$ cat src/rtl/rwc_challenger.sv
// Challenge sequencer and response collector for the read-write collision PUF generator.
// Issues LFSR-generated challenges, runs the generator handshake and returns one result per challenge.
module rwc_challenger #(
    parameter int          TIMEOUT   = 16,
    parameter logic [31:0] LFSR_TAPS = 32'h80200003
) (
    input  logic        clk,
    input  logic        rst_n,
    input  logic        start,
    input  logic [9:0]  base_addr,
    input  logic [10:0] num_cha,
    input  logic [31:0] seed,
    input  logic        available,
    input  logic [31:0] rsp_write,
    input  logic [31:0] rsp_clean,
    output logic        gen_enable,
    output logic [9:0]  cha_addr,
    output logic [31:0] cha_data,
    output logic        res_valid,
    input  logic        res_ready,
    output logic [9:0]  res_addr,
    output logic [31:0] res_flip,
    output logic [31:0] res_clean,
    output logic        busy,
    output logic        done,
    output logic        error
);

    localparam int TW = $clog2(TIMEOUT + 1);

    typedef enum logic [2:0] {IDLE, ISSUE, WAIT_LO, WAIT_HI, OUTPUT, NEXT} state_t;

    state_t          state, state_nxt;
    logic [9:0]      addr_cnt;
    logic [10:0]     remain;
    logic [31:0]     lfsr;
    logic [TW-1:0]   tmo_cnt;
    logic            load, tmo_clr, tmo_inc, set_err, capture, advance;
    logic            tmo_hit;

    function automatic logic [31:0] lfsr_step(input logic [31:0] v);
        lfsr_step = {1'b0, v[31:1]} ^ (v[0] ? LFSR_TAPS : 32'h0);
    endfunction

    assign tmo_hit   = (tmo_cnt == TW'(TIMEOUT - 1));
    assign res_valid = (state == OUTPUT);
    assign busy      = (state != IDLE);
    assign cha_addr  = addr_cnt;
    assign cha_data  = lfsr;

    always_ff @(posedge clk or negedge rst_n) begin
        if (!rst_n) state <= IDLE;
        else        state <= state_nxt;
    end

    always_comb begin
        state_nxt  = state;
        gen_enable = 1'b0;
        done       = 1'b0;
        load       = 1'b0;
        tmo_clr    = 1'b0;
        tmo_inc    = 1'b0;
        set_err    = 1'b0;
        capture    = 1'b0;
        advance    = 1'b0;
        case (state)
            IDLE: begin
                if (start) begin
                    load      = 1'b1;
                    state_nxt = ISSUE;
                end
            end
            ISSUE: begin
                if (available) begin
                    gen_enable = 1'b1;
                    tmo_clr    = 1'b1;
                    state_nxt  = WAIT_LO;
                end
            end
            WAIT_LO: begin
                if (!available) begin
                    tmo_clr   = 1'b1;
                    state_nxt = WAIT_HI;
                end else if (tmo_hit) begin
                    set_err   = 1'b1;
                    state_nxt = NEXT;
                end else begin
                    tmo_inc = 1'b1;
                end
            end
            WAIT_HI: begin
                if (available) begin
                    capture   = 1'b1;
                    state_nxt = OUTPUT;
                end else if (tmo_hit) begin
                    set_err   = 1'b1;
                    state_nxt = NEXT;
                end else begin
                    tmo_inc = 1'b1;
                end
            end
            OUTPUT: begin
                if (res_ready) state_nxt = NEXT;
            end
            NEXT: begin
                advance = 1'b1;
                if (remain == 11'd1) begin
                    done      = 1'b1;
                    state_nxt = IDLE;
                end else begin
                    state_nxt = ISSUE;
                end
            end
            default: state_nxt = IDLE;
        endcase
    end

    // Challenge generation: address counter, remaining count, LFSR and timeout
    always_ff @(posedge clk or negedge rst_n) begin
        if (!rst_n) begin
            addr_cnt <= 10'd0;
            remain   <= 11'd0;
            lfsr     <= 32'h1;
            tmo_cnt  <= '0;
            error    <= 1'b0;
        end else begin
            if (load) begin
                addr_cnt <= base_addr;
                remain   <= (num_cha == 11'd0) ? 11'd1024 : num_cha;
                lfsr     <= (seed == 32'h0) ? 32'h1 : seed;
            end else if (advance) begin
                addr_cnt <= addr_cnt + 10'd1;
                remain   <= remain - 11'd1;
                lfsr     <= lfsr_step(lfsr);
            end
            if (tmo_clr)      tmo_cnt <= '0;
            else if (tmo_inc) tmo_cnt <= tmo_cnt + TW'(1);
            if (load)         error <= 1'b0;
            else if (set_err) error <= 1'b1;
        end
    end

    // Result capture: held stable for the whole OUTPUT phase
    always_ff @(posedge clk or negedge rst_n) begin
        if (!rst_n) begin
            res_addr  <= 10'd0;
            res_flip  <= 32'h0;
            res_clean <= 32'h0;
        end else if (capture) begin
            res_addr  <= addr_cnt;
            res_flip  <= rsp_write ^ lfsr;
            res_clean <= rsp_clean;
        end
    end

endmodule

$ cat config.mk
export PLATFORM = asap7
export DESIGN_NAME = rwc_challenger
export DESIGN_NICKNAME = d
export VERILOG_FILES = /design/src/rtl/rwc_challenger.sv
export SDC_FILE = /design/constraint.sdc
export NUM_CORES = 1
export LEC_CHECK = 0
export BUFFER_PORTS_ARGS = -buffer_cell BUFx4_ASAP7_75t_R
export CAP_MARGIN = 0
export CELL_PAD_IN_SITES_DETAIL_PLACEMENT = 0
export CELL_PAD_IN_SITES_GLOBAL_PLACEMENT = 1
export CORE_MARGIN = 0.5
export CORE_UTILIZATION = 42
export CORNER = WC
export DETAILED_ROUTE_END_ITERATION = 16
export GPL_ROUTABILITY_DRIVEN = 0
export GPL_TIMING_DRIVEN = 0
export HOLD_SLACK_MARGIN = 12.0
export PLACE_DENSITY_LB_ADDON = 0.15
export SYNTH_ARGS = -nofsm -noshare
export SYNTH_HDL_FRONTEND = slang
export SYNTH_SLANG_ARGS = --single-unit
$ cat constraint.sdc
# times in ps, capacitances in fF
create_clock -name clk -period 550 [get_ports clk]
set_input_delay 165 -clock clk [delete_from_list [all_inputs] [get_ports clk]]
set_output_delay 165 -clock clk [all_outputs]
set_load 10 [all_outputs]
; Word-level counts from Yosys, hierarchy flattened
; Cells that the tools add are included.
[word_totals]
reg_bits = 136
output_inout_bits = 121
elab_cells = 71
in_bits = 122
[classes]
eq_ne = 10
addsub = 3
n_mux = 39
bitwise_logic = 2
n_reduce_logical = 8
[ops]
columns = cell, n
row1 = $mux W32, 4
row2 = $mux W11, 3
row3 = $logic_not A32 Y1, 1
row4 = $xor A31 B32 Y32, 1
row5 = $xor A32 B32 Y32, 1
row6 = $mux W10, 2
row7 = $mux W1, 18
row8 = $mux W3, 6
row9 = $pmux W3 S6, 1
row10 = $eq A11 B1 Y1 const B, 1
row11 = $logic_not A11 Y1, 1
row12 = $sub A11 B1 Y11 const B, 1
row13 = $add A10 B1 Y10 const B, 1
row14 = $mux W5, 2
row15 = $eq A3 B2 Y1 const B, 2
row16 = $eq A3 B3 Y1 const B, 2
row17 = $pmux W1 S2, 3
row18 = $reduce_bool A2 Y1, 3
row19 = $add A5 B1 Y5 const B, 1
row20 = $eq A5 B4 Y1 const B, 1
row21 = $ne A2 B2 Y1 const B, 2
row22 = $eq A3 B1 Y1 const B, 1
row23 = $logic_not A3 Y1, 1
row24 = $reduce_and A3 Y1, 1
row25 = 2 further kinds, 2

; Depth between registers and ports, before layout
; Gate-level depths: netlist of the first run.
[logic_depth]
word_depth = 6
mapped_depth = 7
mapped_depth_nobuf = 4

; Worst setup path after synthesis of the first run
; No wires, ideal clock.
[synth_timing]
kind = register -> output
from = register state[0]
to = output done
setup_slack_ps = -11.2
path_stages_with_launch = 6
arrival_time_ps = 396.2
path_cell_list = DFFASRHQNx1 -> INVx1 -> AND3x1 -> BUFx2 -> BUFx2 -> AND2x2
[synth_via]
elab_chain_len = 2
[synth_rtl]
columns = element, line
row1 = from (decl), 33  ; state_t state, state_nxt;
row2 = from (signal assigned), 53  ; else state <= state_nxt;
row3 = $eq A3 B3 Y1, 66  ; case (state)
row4 = $mux W1, 66
row5 = to (decl), 25  ; output logic done,
; No other way between the ends.

; Worst setup path in the final report of the first run
[layout_timing]
from = register remain[3]
to = output done
[layout_via]
elab_chain_len = 3
[layout_rtl]
columns = element, line
row1 = from (decl), 35  ; logic [10:0] remain;
row2 = from (signal assigned), 129  ; remain <= (num_cha == 11'd0) ? 11'd1024 : num_cha;
row3 = from (signal assigned), 133  ; remain <= remain - 11'd1;
row4 = $eq A11 B1 Y1, 107  ; if (remain == 11'd1) begin
row5 = $mux W1, 107
row6 = $mux W1, 66
; No other way between the ends.

==> qor.csv, run 1 <==
stage,metric,value,unit
outcome,outcome,"complete, but fails checks",
outcome,failing checks,setup timing,
job,Max Cap Viol,0,
finish,fin nets,1296,
grt,first-pass GRT wire length,4050,um
grt,GRT Total Usage,11.4,%
finish,fraction of layout cells with a size suffix above 1,46.7,%
floorplan,Die ar.,287,um2
floorplan,Chip Height,16.9,um
setup_path,"Slowest-stage cell, CP",DFFASRHQNx1,
setup_path,Critical Path AT,408,ps
grt,vias in the first global route,7661,
timing,"Slew Viols, Final",0,
setup_path,crit start category,register,
setup_path,crit-path cells,"AND4x1, AND5x2, AND2x4, BUFx12f",
grt,remaining global-route overflow,0,
setup_path,worst setup path category,register to output pin,
timing,slew margin rel.,62.3,%
floorplan,# rows,58,
route,routed vias/inst,6.54,
synthesis,Yosys Warn Count,1,
route,post-route ant nets,0,
timing,final setup fails,2,
clock_tree,clk slew on worst S/H paths,24,ps
synthesis,most frequent cells after synthesis,"INVx1, DFFASRHQNx1, AND2x2",
timing,clock skew,8.82,ps
finish,Util after Layout,60.4,%
route,via count,8525,
synthesis,main flop type after synthesis,DFFASRHQNx1,
finish,fin cells,1303,
clock_tree,CTS sink cnt,136,
synthesis,"area leader, netlist",DFFASRHQNx1,
synthesis,Post-Syn Instances,750,
floorplan,Initial Util,42.9,%
route,Post-Route WL,2720,um
timing,Final Worst Setup Slack,-23.4,ps
clock_tree,CTS Buf Count,17,
power,total power per unit cell area,11800,mW/mm2
route,initial drt markers,173,
setup_path,RR Startpoint,state[0],
synthesis,Post-synth ARST share,100,%
timing,part of the cycle the worst path needs,104,%
synthesis,Avg Synthesized Cell Area,0.142,um2
synthesis,most frequent cell after synthesis,INVx1,
finish,Layout Area Growth over Synthesis,40.7,%
synthesis,synth unique cells,38,
clock_tree,Clock Path Buffers,2,
synthesis,Synth top area share,48.3,%
setup_path,"Req. time, crit path",385,ps
synthesis,synth top area cells,"DFFASRHQNx1, AND2x2, AO21x1, XNOR2x2, INVx1",
floorplan,Top Ports,243,
placed_design,IO Port Bufs,242,
grt,largest net degree at the start of global routing,53,
timing,Setup TNS Final,-29.6,ps
route,Post-route DRC,0,
setup_path,crit end category,output pin,
clock_tree,clk root buf,BUFx4,
synthesis,mapped cell area,107,um2
timing,unrepaired setup endpoints after global routing,yes,
clock_tree,Post-CTS Hold Fix Bufs,0,
timing,Peak Freq,1740,MHz
floorplan,Core ar.,249,um2
route,WL/cell,2.09,um
setup_path,CP Max Fanout,3,
timing,worst-margin pin slew,121,ps
clock_tree,CTS tree,built,
clock_tree,CTS H-tree lvls,4,
floorplan,die span in x,16.9,um
timing,Final Hold Fails,0,
placed_design,Final HPWL DP,2050,um
timing,final worst path period need,573,ps
synthesis,"FF+latch count, synth",136,
finish,Diodes inserted,0,
timing,Hold WS,33.9,ps
setup_path,Crit path largest cell delay,99,ps
synthesis,register area share after synthesis,48.3,%
worst_hold_path,hold crit path type,primary input to asynchronous set/reset pin,
clock_tree,"Clk Latency, worst-skew pair",125,ps
power,Leak,1690,nW
placed_design,worst slack at placement,-72.2,ps
setup_path,CP startpoint,remain[3],
power,Worst VDD drop,0.00511,V
route,Initial DRT Pass Iterations,4,
setup_path,Worst Reg2Reg Path Length in Cells,8,
placed_design,Inst Count DP,1245,
==> final timing paths <==
kind | end | slack, ps
worst max-delay path | done | -23
worst min-delay path | res_flip[27] | 34
worst max register to register | res_clean[13] | 63
worst min register to register | remain[9] | 84
max in group asynchronous | cha_data[0] | 324
min in group clk | remain[6] | 82
==> metal layers <==
metal | wire length (um) | global-route usage (%) | vias to the layer above
M1 | - | - | 3157
M2 | 1030 | 27.7 | 4623
M3 | 1280 | 22.2 | 589
M4 | 286 | 2.88 | 154
M5 | 119 | 3.26 | 2
M6 | 0 | 0 | 0
M7 | 0 | 0 | -
==> power by group <==
part,switching (mW),internal (mW)
combinational,0.656,0.443
clock,0.101,0.127
sequential,0.0649,0.383
==> cell type report <==
cell class	count	area [um2]
Buffer	45	3.95
Clock buffer	21	4.02
Clock inverter	11	1.27
Fill cell	1399	98.4
Inverter	137	6.07
Multi-Input combinational cell	429	46.0
Sequential cell	136	51.6
Tap cell	116	3.38
Tie cell	136	5.95
Timing Repair Buffer	272	28.1
==> what timing repair did <==
action / 4_1_cts / 5_1_grt
setup buffers: 9 / 19
resized for setup: 26 / 10
pin swaps: 3 / 4
setup endpoints to repair: 4 / 4
cloned: 0 / 0
==> critical path, delay by kind of cell, from the launching register on <==
family | cells | cell delay, ps
simple gates | 3 | 155
flops | 1 | 99
buf+inv | 1 | 29
==> flip-flops by register name, indices dropped and copies added (netlist names) <==
name / count
cha_addr: 10
cha_data: 32
error: 1
remain: 11
res_addr: 10
res_clean: 32
res_flip: 32
state: 3
tmo_cnt: 5
==> kinds of logic after synthesis <==
family / share of synthesized area (%)
AOI/OAI and AO/OA: 17.4
and+or+nand+nor: 18.6
buffers and inverters: 9.08
other: 0.0410
xor gates and xnor gates: 6.46
adders and majority gates: 0.123
DFF: 48.3
==> placed cells by master (no fill, tap or decap), drive strengths merged, types with 8 or more instances in the layout <==
cell type and n:
TIEHI 136, AND4 8, OA21 34, OAI21 8
DFFASRHQN 136, INV 147, AO221 15, XNOR2 39
OR5 9, NOR2 20, AND2 95, AO21 94
OR3 10, OR2 8, BUF 338, NAND2 16
AND3 8, OR4 30
==> per-stage QoR <==
step                power (mW)  instance area, um2
detailed placement        1.52                 142
global route              1.83                 150
finish                    1.78                 150
floorplan                 1.26                 113
CTS                       1.76                 148
global placement          1.51                 141
(Power assumes the default switching activity.)
==> run 2, diff against run 1 <==
Settings changed: ABC_AREA set to 1.
==> run 2 against run 1 <==
Compared with the run above:
- the flow still finishes with violations (setup timing)
- synthesized cell count up 8.8%
- global-route usage is 0.40 points lower
- clock-buffer cell count fell by 1
- worst hold slack gained 4.3 ps
- power grew 7.1%
- sequential cell count did not move
- clock power decreased by 2%
- via count is 0.89% higher
- cell count rose by 5.8%
- utilization decreased by 1.1 points
- first-iteration DRC count fell by 20%
- register-to-register slack gained 10 ps
- critical path type unchanged
==> qor.csv, run 2 <==
stage,metric,value,unit,change
synthesis,Synth top area share,45.3,%,was 48.3%
route,Post-Route WL,2720,um,about the same
timing,worst-margin pin slew,150,ps,was 121 ps
power,Logic pwr share,62.9,%,was 61.9%
timing,Setup TNS Final,-13.4,ps,was -29.6 ps
clock_tree,Post-CTS Hold Fix Bufs,0,,unchanged
setup_path,reg2reg setup slack,73,ps,was 63 ps
grt,first-pass GRT wire length,4180,um,was 4050 um
floorplan,Die ar.,305,um2,was 287 um2
outcome,outcome,"complete, but fails checks",,unchanged
setup_path,worst setup path category,register to output pin,,unchanged
floorplan,die span in x,17.5,um,was 16.9 um
timing,clock skew,9.07,ps,was 8.82 ps
clock_tree,clk slew on worst S/H paths,25,ps,was 24 ps
route,routed vias/inst,6.24,,was 6.54
finish,most frequent cells in the layout,"BUFx4, INVx1, DFFASRHQNx1, TIEHIx1, NOR2x1",,"was BUFx4, DFFASRHQNx1, TIEHIx1"
finish,fin nets,1369,,was 1296
finish,fin cells,1379,,was 1303
synthesis,synth unique cells,34,,was 38
synthesis,main flop type after synthesis,DFFASRHQNx1,,unchanged
timing,Final Worst Setup Slack,-8.49,ps,was -23.4 ps
setup_path,cell family with most CP delay,simple AND/OR/NAND/NOR gates,,unchanged
timing,part of the cycle the worst path needs,102,%,was 104%
finish,Util after Layout,59.3,%,was 60.4%
power,part of the power in the clock network,11.8,%,was 12.8%
route,Post-route DRC,0,,unchanged
setup_path,crit-path cells,"NAND3x1, NOR3x1, AND3x4, BUFx12f",,"was AND4x1, AND5x2, AND2x4, BUFx12f"
setup_path,CP Buf/Inv Count,1,,unchanged
setup_path,Reg2Reg Capture Point,cha_data[11],,was res_clean[13]
synthesis,synth top area cells,"DFFASRHQNx1, NOR2x1, INVx1, XNOR2x2, OAI21x1",,"was DFFASRHQNx1, AND2x2, AO21x1, XNOR2x2, INVx1"
synthesis,mapped cell area,114,um2,was 107 um2
synthesis,"area leader, netlist",DFFASRHQNx1,,unchanged
floorplan,Initial Util,42.8,%,was 42.9%
route,via count,8601,,was 8525
finish,Layout Area Growth over Synthesis,38.4,%,was 40.7%
clock_tree,Clock Path Buffers,2,,unchanged
grt,GRT Total Usage,11.0,%,was 11.4%
synthesis,register area share after synthesis,45.3,%,was 48.3%
timing,slew margin rel.,53.0,%,was 62.3%
floorplan,# rows,60,,was 58
power,Int Power,0.980,mW,was 0.954 mW
floorplan,Top Ports,243,,unchanged
synthesis,simple-gate share of the synthesized area,18.6,%,about the same
placed_design,Inst Count DP,1315,,was 1245
clock_tree,"Clk Latency, worst-skew pair",125,ps,about the same
setup_path,Crit path largest cell delay,117,ps,was 99 ps
clock_tree,CTS H-tree lvls,4,,unchanged
power,Net Sw Power,0.920,mW,was 0.821 mW
route,Initial DRT Pass Iterations,3,,was 4
setup_path,crit start category,register,,unchanged
synthesis,adder-cell area share of the yosys netlist,0,%,was 0.123%
synthesis,Yosys Warn Count,1,,unchanged
timing,final setup fails,2,,unchanged
power,Leak,1660,nW,was 1690 nW
power,Worst VDD drop,0.00605,V,was 0.00511 V
finish,fraction of layout cells with a size suffix above 1,37.6,%,was 46.7%
setup_path,RR Startpoint,state[1],,was state[0]
synthesis,"FF+latch count, synth",136,,unchanged
setup_path,"Slowest-stage cell, CP",DFFASRHQNx1,,unchanged
synthesis,Avg Synthesized Cell Area,0.140,um2,was 0.142 um2
timing,Final Hold Fails,0,,unchanged
placed_design,worst slack at placement,-22.5,ps,was -72.2 ps
grt,remaining global-route overflow,0,,unchanged
timing,unrepaired setup endpoints after global routing,yes,,unchanged
setup_path,Critical Path AT,393,ps,was 408 ps
floorplan,Core ar.,266,um2,was 249 um2
timing,"Slew Viols, Final",0,,unchanged
synthesis,largest family of logic cells by synthesized area,compound AO/OA/AOI/OAI gates,,was simple AND/OR/NAND/NOR gates
synthesis,Compound-Gate Fraction of Synth Area,20.9,%,was 17.4%
route,WL/cell,1.97,um,was 2.09 um
worst_hold_path,hold crit path type,primary input to asynchronous set/reset pin,,unchanged
power,Seq pwr share,25.4,%,was 25.2%
outcome,failing checks,setup timing,,unchanged
grt,largest net degree at the start of global routing,53,,unchanged
power,Pwr Total,1.90,mW,was 1.78 mW
power,total power per unit cell area,12100,mW/mm2,was 11800 mW/mm2
job,Max Cap Viol,0,,unchanged
finish,Diodes inserted,0,,unchanged
grt,vias in the first global route,8028,,was 7661
clock_tree,clk root buf,BUFx4,,unchanged
timing,final worst path period need,558,ps,was 573 ps
synthesis,Post-synth ARST share,100,%,unchanged
clock_tree,CTS sink cnt,136,,unchanged
synthesis,Post-Syn Instances,816,,was 750
floorplan,Chip Height,17.5,um,was 16.9 um
clock_tree,CTS Buf Count,17,,unchanged
clock_tree,CTS tree,built,,unchanged
power,sw frac,48.4,%,was 46.2%
synthesis,most frequent cell after synthesis,INVx1,,unchanged
synthesis,most frequent cells after synthesis,"INVx1, DFFASRHQNx1, NOR2x1",,"was INVx1, DFFASRHQNx1, AND2x2"
setup_path,Worst Reg2Reg Path Length in Cells,8,,unchanged
finish,"commonest non-fill, non-tap cell in the layout",BUFx4,,unchanged
placed_design,IO Port Bufs,242,,unchanged
route,initial drt markers,139,,was 173
synthesis,XOR/XNOR share of the synthesized area,5.35,%,was 6.46%
route,post-route ant nets,0,,unchanged
setup_path,crit end category,output pin,,unchanged
setup_path,"Req. time, crit path",385,ps,about the same
placed_design,Final HPWL DP,2080,um,was 2050 um
finish,Fill cells,1520,,was 1399
timing,Peak Freq,1790,MHz,was 1740 MHz
setup_path,CP Max Fanout,4,,was 3
run 2: through the flow:
stage | cell area (um2) | hold slack (ps)
final | 158 | 38.2
after global routing | 158 | 35.8
after CTS | 156 | 40.0
after detailed placement | 149 | 92.5
after global placement | 148 | 90.9
after floorplan | 120 | 85.5
run 2: metal layers:
layer	up-vias	GRT usage, %	wire length [um]
M7	-	0	0
M6	0	0	0
M5	0	3.50	120
M4	132	3.74	285
M3	530	20.8	1270
M2	4674	26.2	1040
M1	3265	-	-
run 2: timing repair:
action,CTS,global route
pin swaps,2,7
setup buffers,11,24
resized for setup,17,12
endpoints found under the hold margin,0,0
setup endpoints to repair,4,4
run 2: layout make-up:
class                      instances  area (um2)  share of cell area, %
timing repair buffer             279        28.6                   18.2
clock buffer                      20        3.85                   2.44
clock inverter                    11        1.69                   1.07
tie                              136        5.95                   3.77
inverter                         170        7.67                   4.86
tap                              120        3.50                   2.22
buffer                            35        3.48                   2.21
sequential                       136        51.6                   32.7
multi-input combinational        472        51.3                   32.6
run 2: worst reg2reg max path, delay by kind of cell (launching register included):
family	cells	stage delay [ps]
buf+inv	4	182
simple gates	3	126
compound gates	1	34
flops	1	97
run 2: worst max path at each step:
| stage | start | end | slack, ps | cells after the start |
|---|---|---|---|---|
| global route | remain[2] | done | -22 | 4 |
| CTS | state[0] | done | -28 | 7 |
| detailed placement | state[0] | done | -22 | 8 |
| finish | remain[2] | done | -8 | 4 |
| global placement | state[0] | done | -26 | 8 |
| floorplan | state[0] | done | 3 | 7 |
run 2: logic make-up (layout without fill, tap and decap cells):
family	after synthesis	in the layout
simple gates	222	222
compound gates	212	212
buf+inv	207	515
flops	136	136
xor+xnor	38	38
other cells	1	136
run 2: power by group through the flow:
stage          logic, mW  clock network, mW  registers [mW]
2_1_floorplan      0.897                  0           0.479
6_report            1.20              0.224           0.483
3_3_place_gp        1.15                  0           0.492
3_5_place_dp        1.16                  0           0.492
5_1_grt             1.24              0.233           0.491
4_1_cts             1.18              0.226           0.485
==> run 3, diff against run 2 <==
Settings changed: CORE_UTILIZATION 42 to 35.
==> run 3 against run 2 <==
Compared with the run above:
- the run still ends with setup timing unresolved
- wire length is 6.3% higher
- critical path depth stayed put
- clock power hardly changed
- highest routed layer unchanged
==> qor.csv, run 3 (same netlist as run 2, synthesis figures left out) <==
stage,metric,value,unit,change
setup_path,"Req. time, crit path",385,ps,about the same
setup_path,RR Startpoint,state[1],,unchanged
clock_tree,CTS Buf Count,17,,unchanged
power,Worst VDD drop,0.00272,V,was 0.00605 V
placed_design,worst slack at placement,-32.7,ps,was -22.5 ps
timing,Setup TNS Final,-11.7,ps,was -13.4 ps
grt,vias in the first global route,8186,,was 8028
finish,fin nets,1365,,was 1369
job,Max Cap Viol,0,,unchanged
floorplan,# rows,66,,was 60
grt,GRT Total Usage,9.88,%,was 11.0%
setup_path,crit start category,register,,unchanged
timing,unrepaired setup endpoints after global routing,yes,,unchanged
setup_path,CP Max Fanout,4,,unchanged
finish,most frequent cells in the layout,"BUFx4, INVx1, DFFASRHQNx1, TIEHIx1, NOR2x1",,unchanged
outcome,outcome,"complete, but fails checks",,unchanged
setup_path,"Slowest-stage cell, CP",DFFASRHQNx1,,unchanged
power,total power per unit cell area,12100,mW/mm2,about the same
worst_hold_path,hold crit path type,primary input to asynchronous set/reset pin,,unchanged
route,Post-route DRC,0,,unchanged
placed_design,area post-placement,149,um2,about the same
floorplan,Core ar.,320,um2,was 266 um2
finish,fin cells,1387,,was 1379
route,initial drt markers,125,,was 139
clock_tree,CTS H-tree lvls,4,,unchanged
timing,worst-margin pin slew,157,ps,was 150 ps
clock_tree,clk root buf,BUFx4,,unchanged
setup_path,crit end category,output pin,,unchanged
timing,slew margin rel.,51.0,%,was 53.0%
grt,first-pass GRT wire length,4450,um,was 4180 um
setup_path,worst setup path category,register to output pin,,unchanged
setup_path,crit-path cells,"NAND3x1, NOR3x1, AND3x4, BUFx12f",,unchanged
placed_design,Final HPWL DP,2180,um,was 2080 um
placed_design,Inst Count DP,1327,,was 1315
route,post-route ant nets,0,,unchanged
outcome,failing checks,setup timing,,unchanged
clock_tree,CTS sink cnt,136,,unchanged
timing,Final Worst Setup Slack,-10.7,ps,was -8.49 ps
floorplan,Die ar.,362,um2,was 305 um2
grt,remaining global-route overflow,0,,unchanged
clock_tree,clk slew on worst S/H paths,24,ps,was 25 ps
setup_path,Crit path largest cell delay,112,ps,was 117 ps
finish,Layout Area Growth over Synthesis,38.0,%,was 38.4%
finish,fraction of layout cells with a size suffix above 1,37.5,%,was 37.6%
finish,Final Instance Area,157,um2,was 158 um2
placed_design,IO Port Bufs,242,,unchanged
route,Post-Route WL,2890,um,was 2720 um
clock_tree,Clock Path Buffers,2,,unchanged
route,WL/cell,2.09,um,was 1.97 um
timing,Peak Freq,1780,MHz,was 1790 MHz
finish,"commonest non-fill, non-tap cell in the layout",BUFx4,,unchanged
finish,Fill cells,1794,,was 1520
timing,clock skew,8.08,ps,was 9.07 ps
floorplan,die span in x,19.0,um,was 17.5 um
route,Initial DRT Pass Iterations,4,,was 3
timing,part of the cycle the worst path needs,102,%,about the same
timing,Final Hold Fails,0,,unchanged
timing,final setup fails,2,,unchanged
timing,Hold WS,35.3,ps,was 38.2 ps
route,routed vias/inst,6.16,,was 6.24
route,via count,8550,,was 8601
finish,Diodes inserted,0,,unchanged
floorplan,Initial Util,35.5,%,was 42.8%
setup_path,CP startpoint,remain[3],,was remain[2]
timing,"Slew Viols, Final",0,,unchanged
finish,Util after Layout,49.1,%,was 59.3%
power,Leak,1660,nW,about the same
clock_tree,"Clk Latency, worst-skew pair",126,ps,was 125 ps
grt,largest net degree at the start of global routing,50,,was 53
floorplan,Chip Height,19.0,um,was 17.5 um
floorplan,Top Ports,243,,unchanged
clock_tree,CTS tree,built,,unchanged
timing,final worst path period need,561,ps,was 558 ps
power,Pwr Total,1.91,mW,was 1.90 mW
setup_path,Critical Path AT,396,ps,was 393 ps
-- run 3: cell count changes in the layout (fill, tap and decap cells not counted), sizes merged --
cell,change
CKINVDC,-3
BUF,-2
INV,+1
-- run 3: worst paths after layout --
kind	endpoint	depth (start not counted)	slack (ps)
min reg2reg	cha_addr[9]	1	91
max	done	4	-11
max reg2reg	cha_data[18]	8	70
max in group asynchronous	cha_data[0]	3	301
min	res_flip[18]	1	35
min in group clk	remain[6]	3	79
-- run 3: critical path, delay by kind of cell (launching register included) --
kind | cells | cell delay (ps)
AND/OR/NAND/NOR | 3 | 126
buffers and inverters | 1 | 31
flip-flops | 1 | 112
-- run 3: power by group --
group,internal [mW],switching (mW)
Combinational,0.465,0.731
Sequential,0.391,0.0917
Clock,0.129,0.0964
-- run 3: repair_timing --
action,CTS,global route
hold buffers,0,0
resized for setup,23,8
pin swaps,2,5
setup endpoints to repair,4,4
setup buffers,14,17
-- run 3: final cells by class --
type	count	area [um2]	share of cell area (%)
timing repair buffer	275	28.3	18.0
inverter	170	7.68	4.89
multi-input combinational	472	51.4	32.7
buffer	35	3.48	2.22
tie	136	5.95	3.78
clock buffer	22	4.20	2.67
tap	132	3.85	2.45
sequential	136	51.6	32.8
clock inverter	9	0.787	0.501
-- run 3: per-layer routing --
metal	vias up	wire, um	share of wire (%)	GRT usage (%)
M3	455	1350	47	18.9
M6	0	0	0	0
M1	3257	-	-	-
M7	-	0	0	0
M2	4706	1200	41	23.3
M5	0	107	3.7	2.89
M4	132	237	8.2	3.57
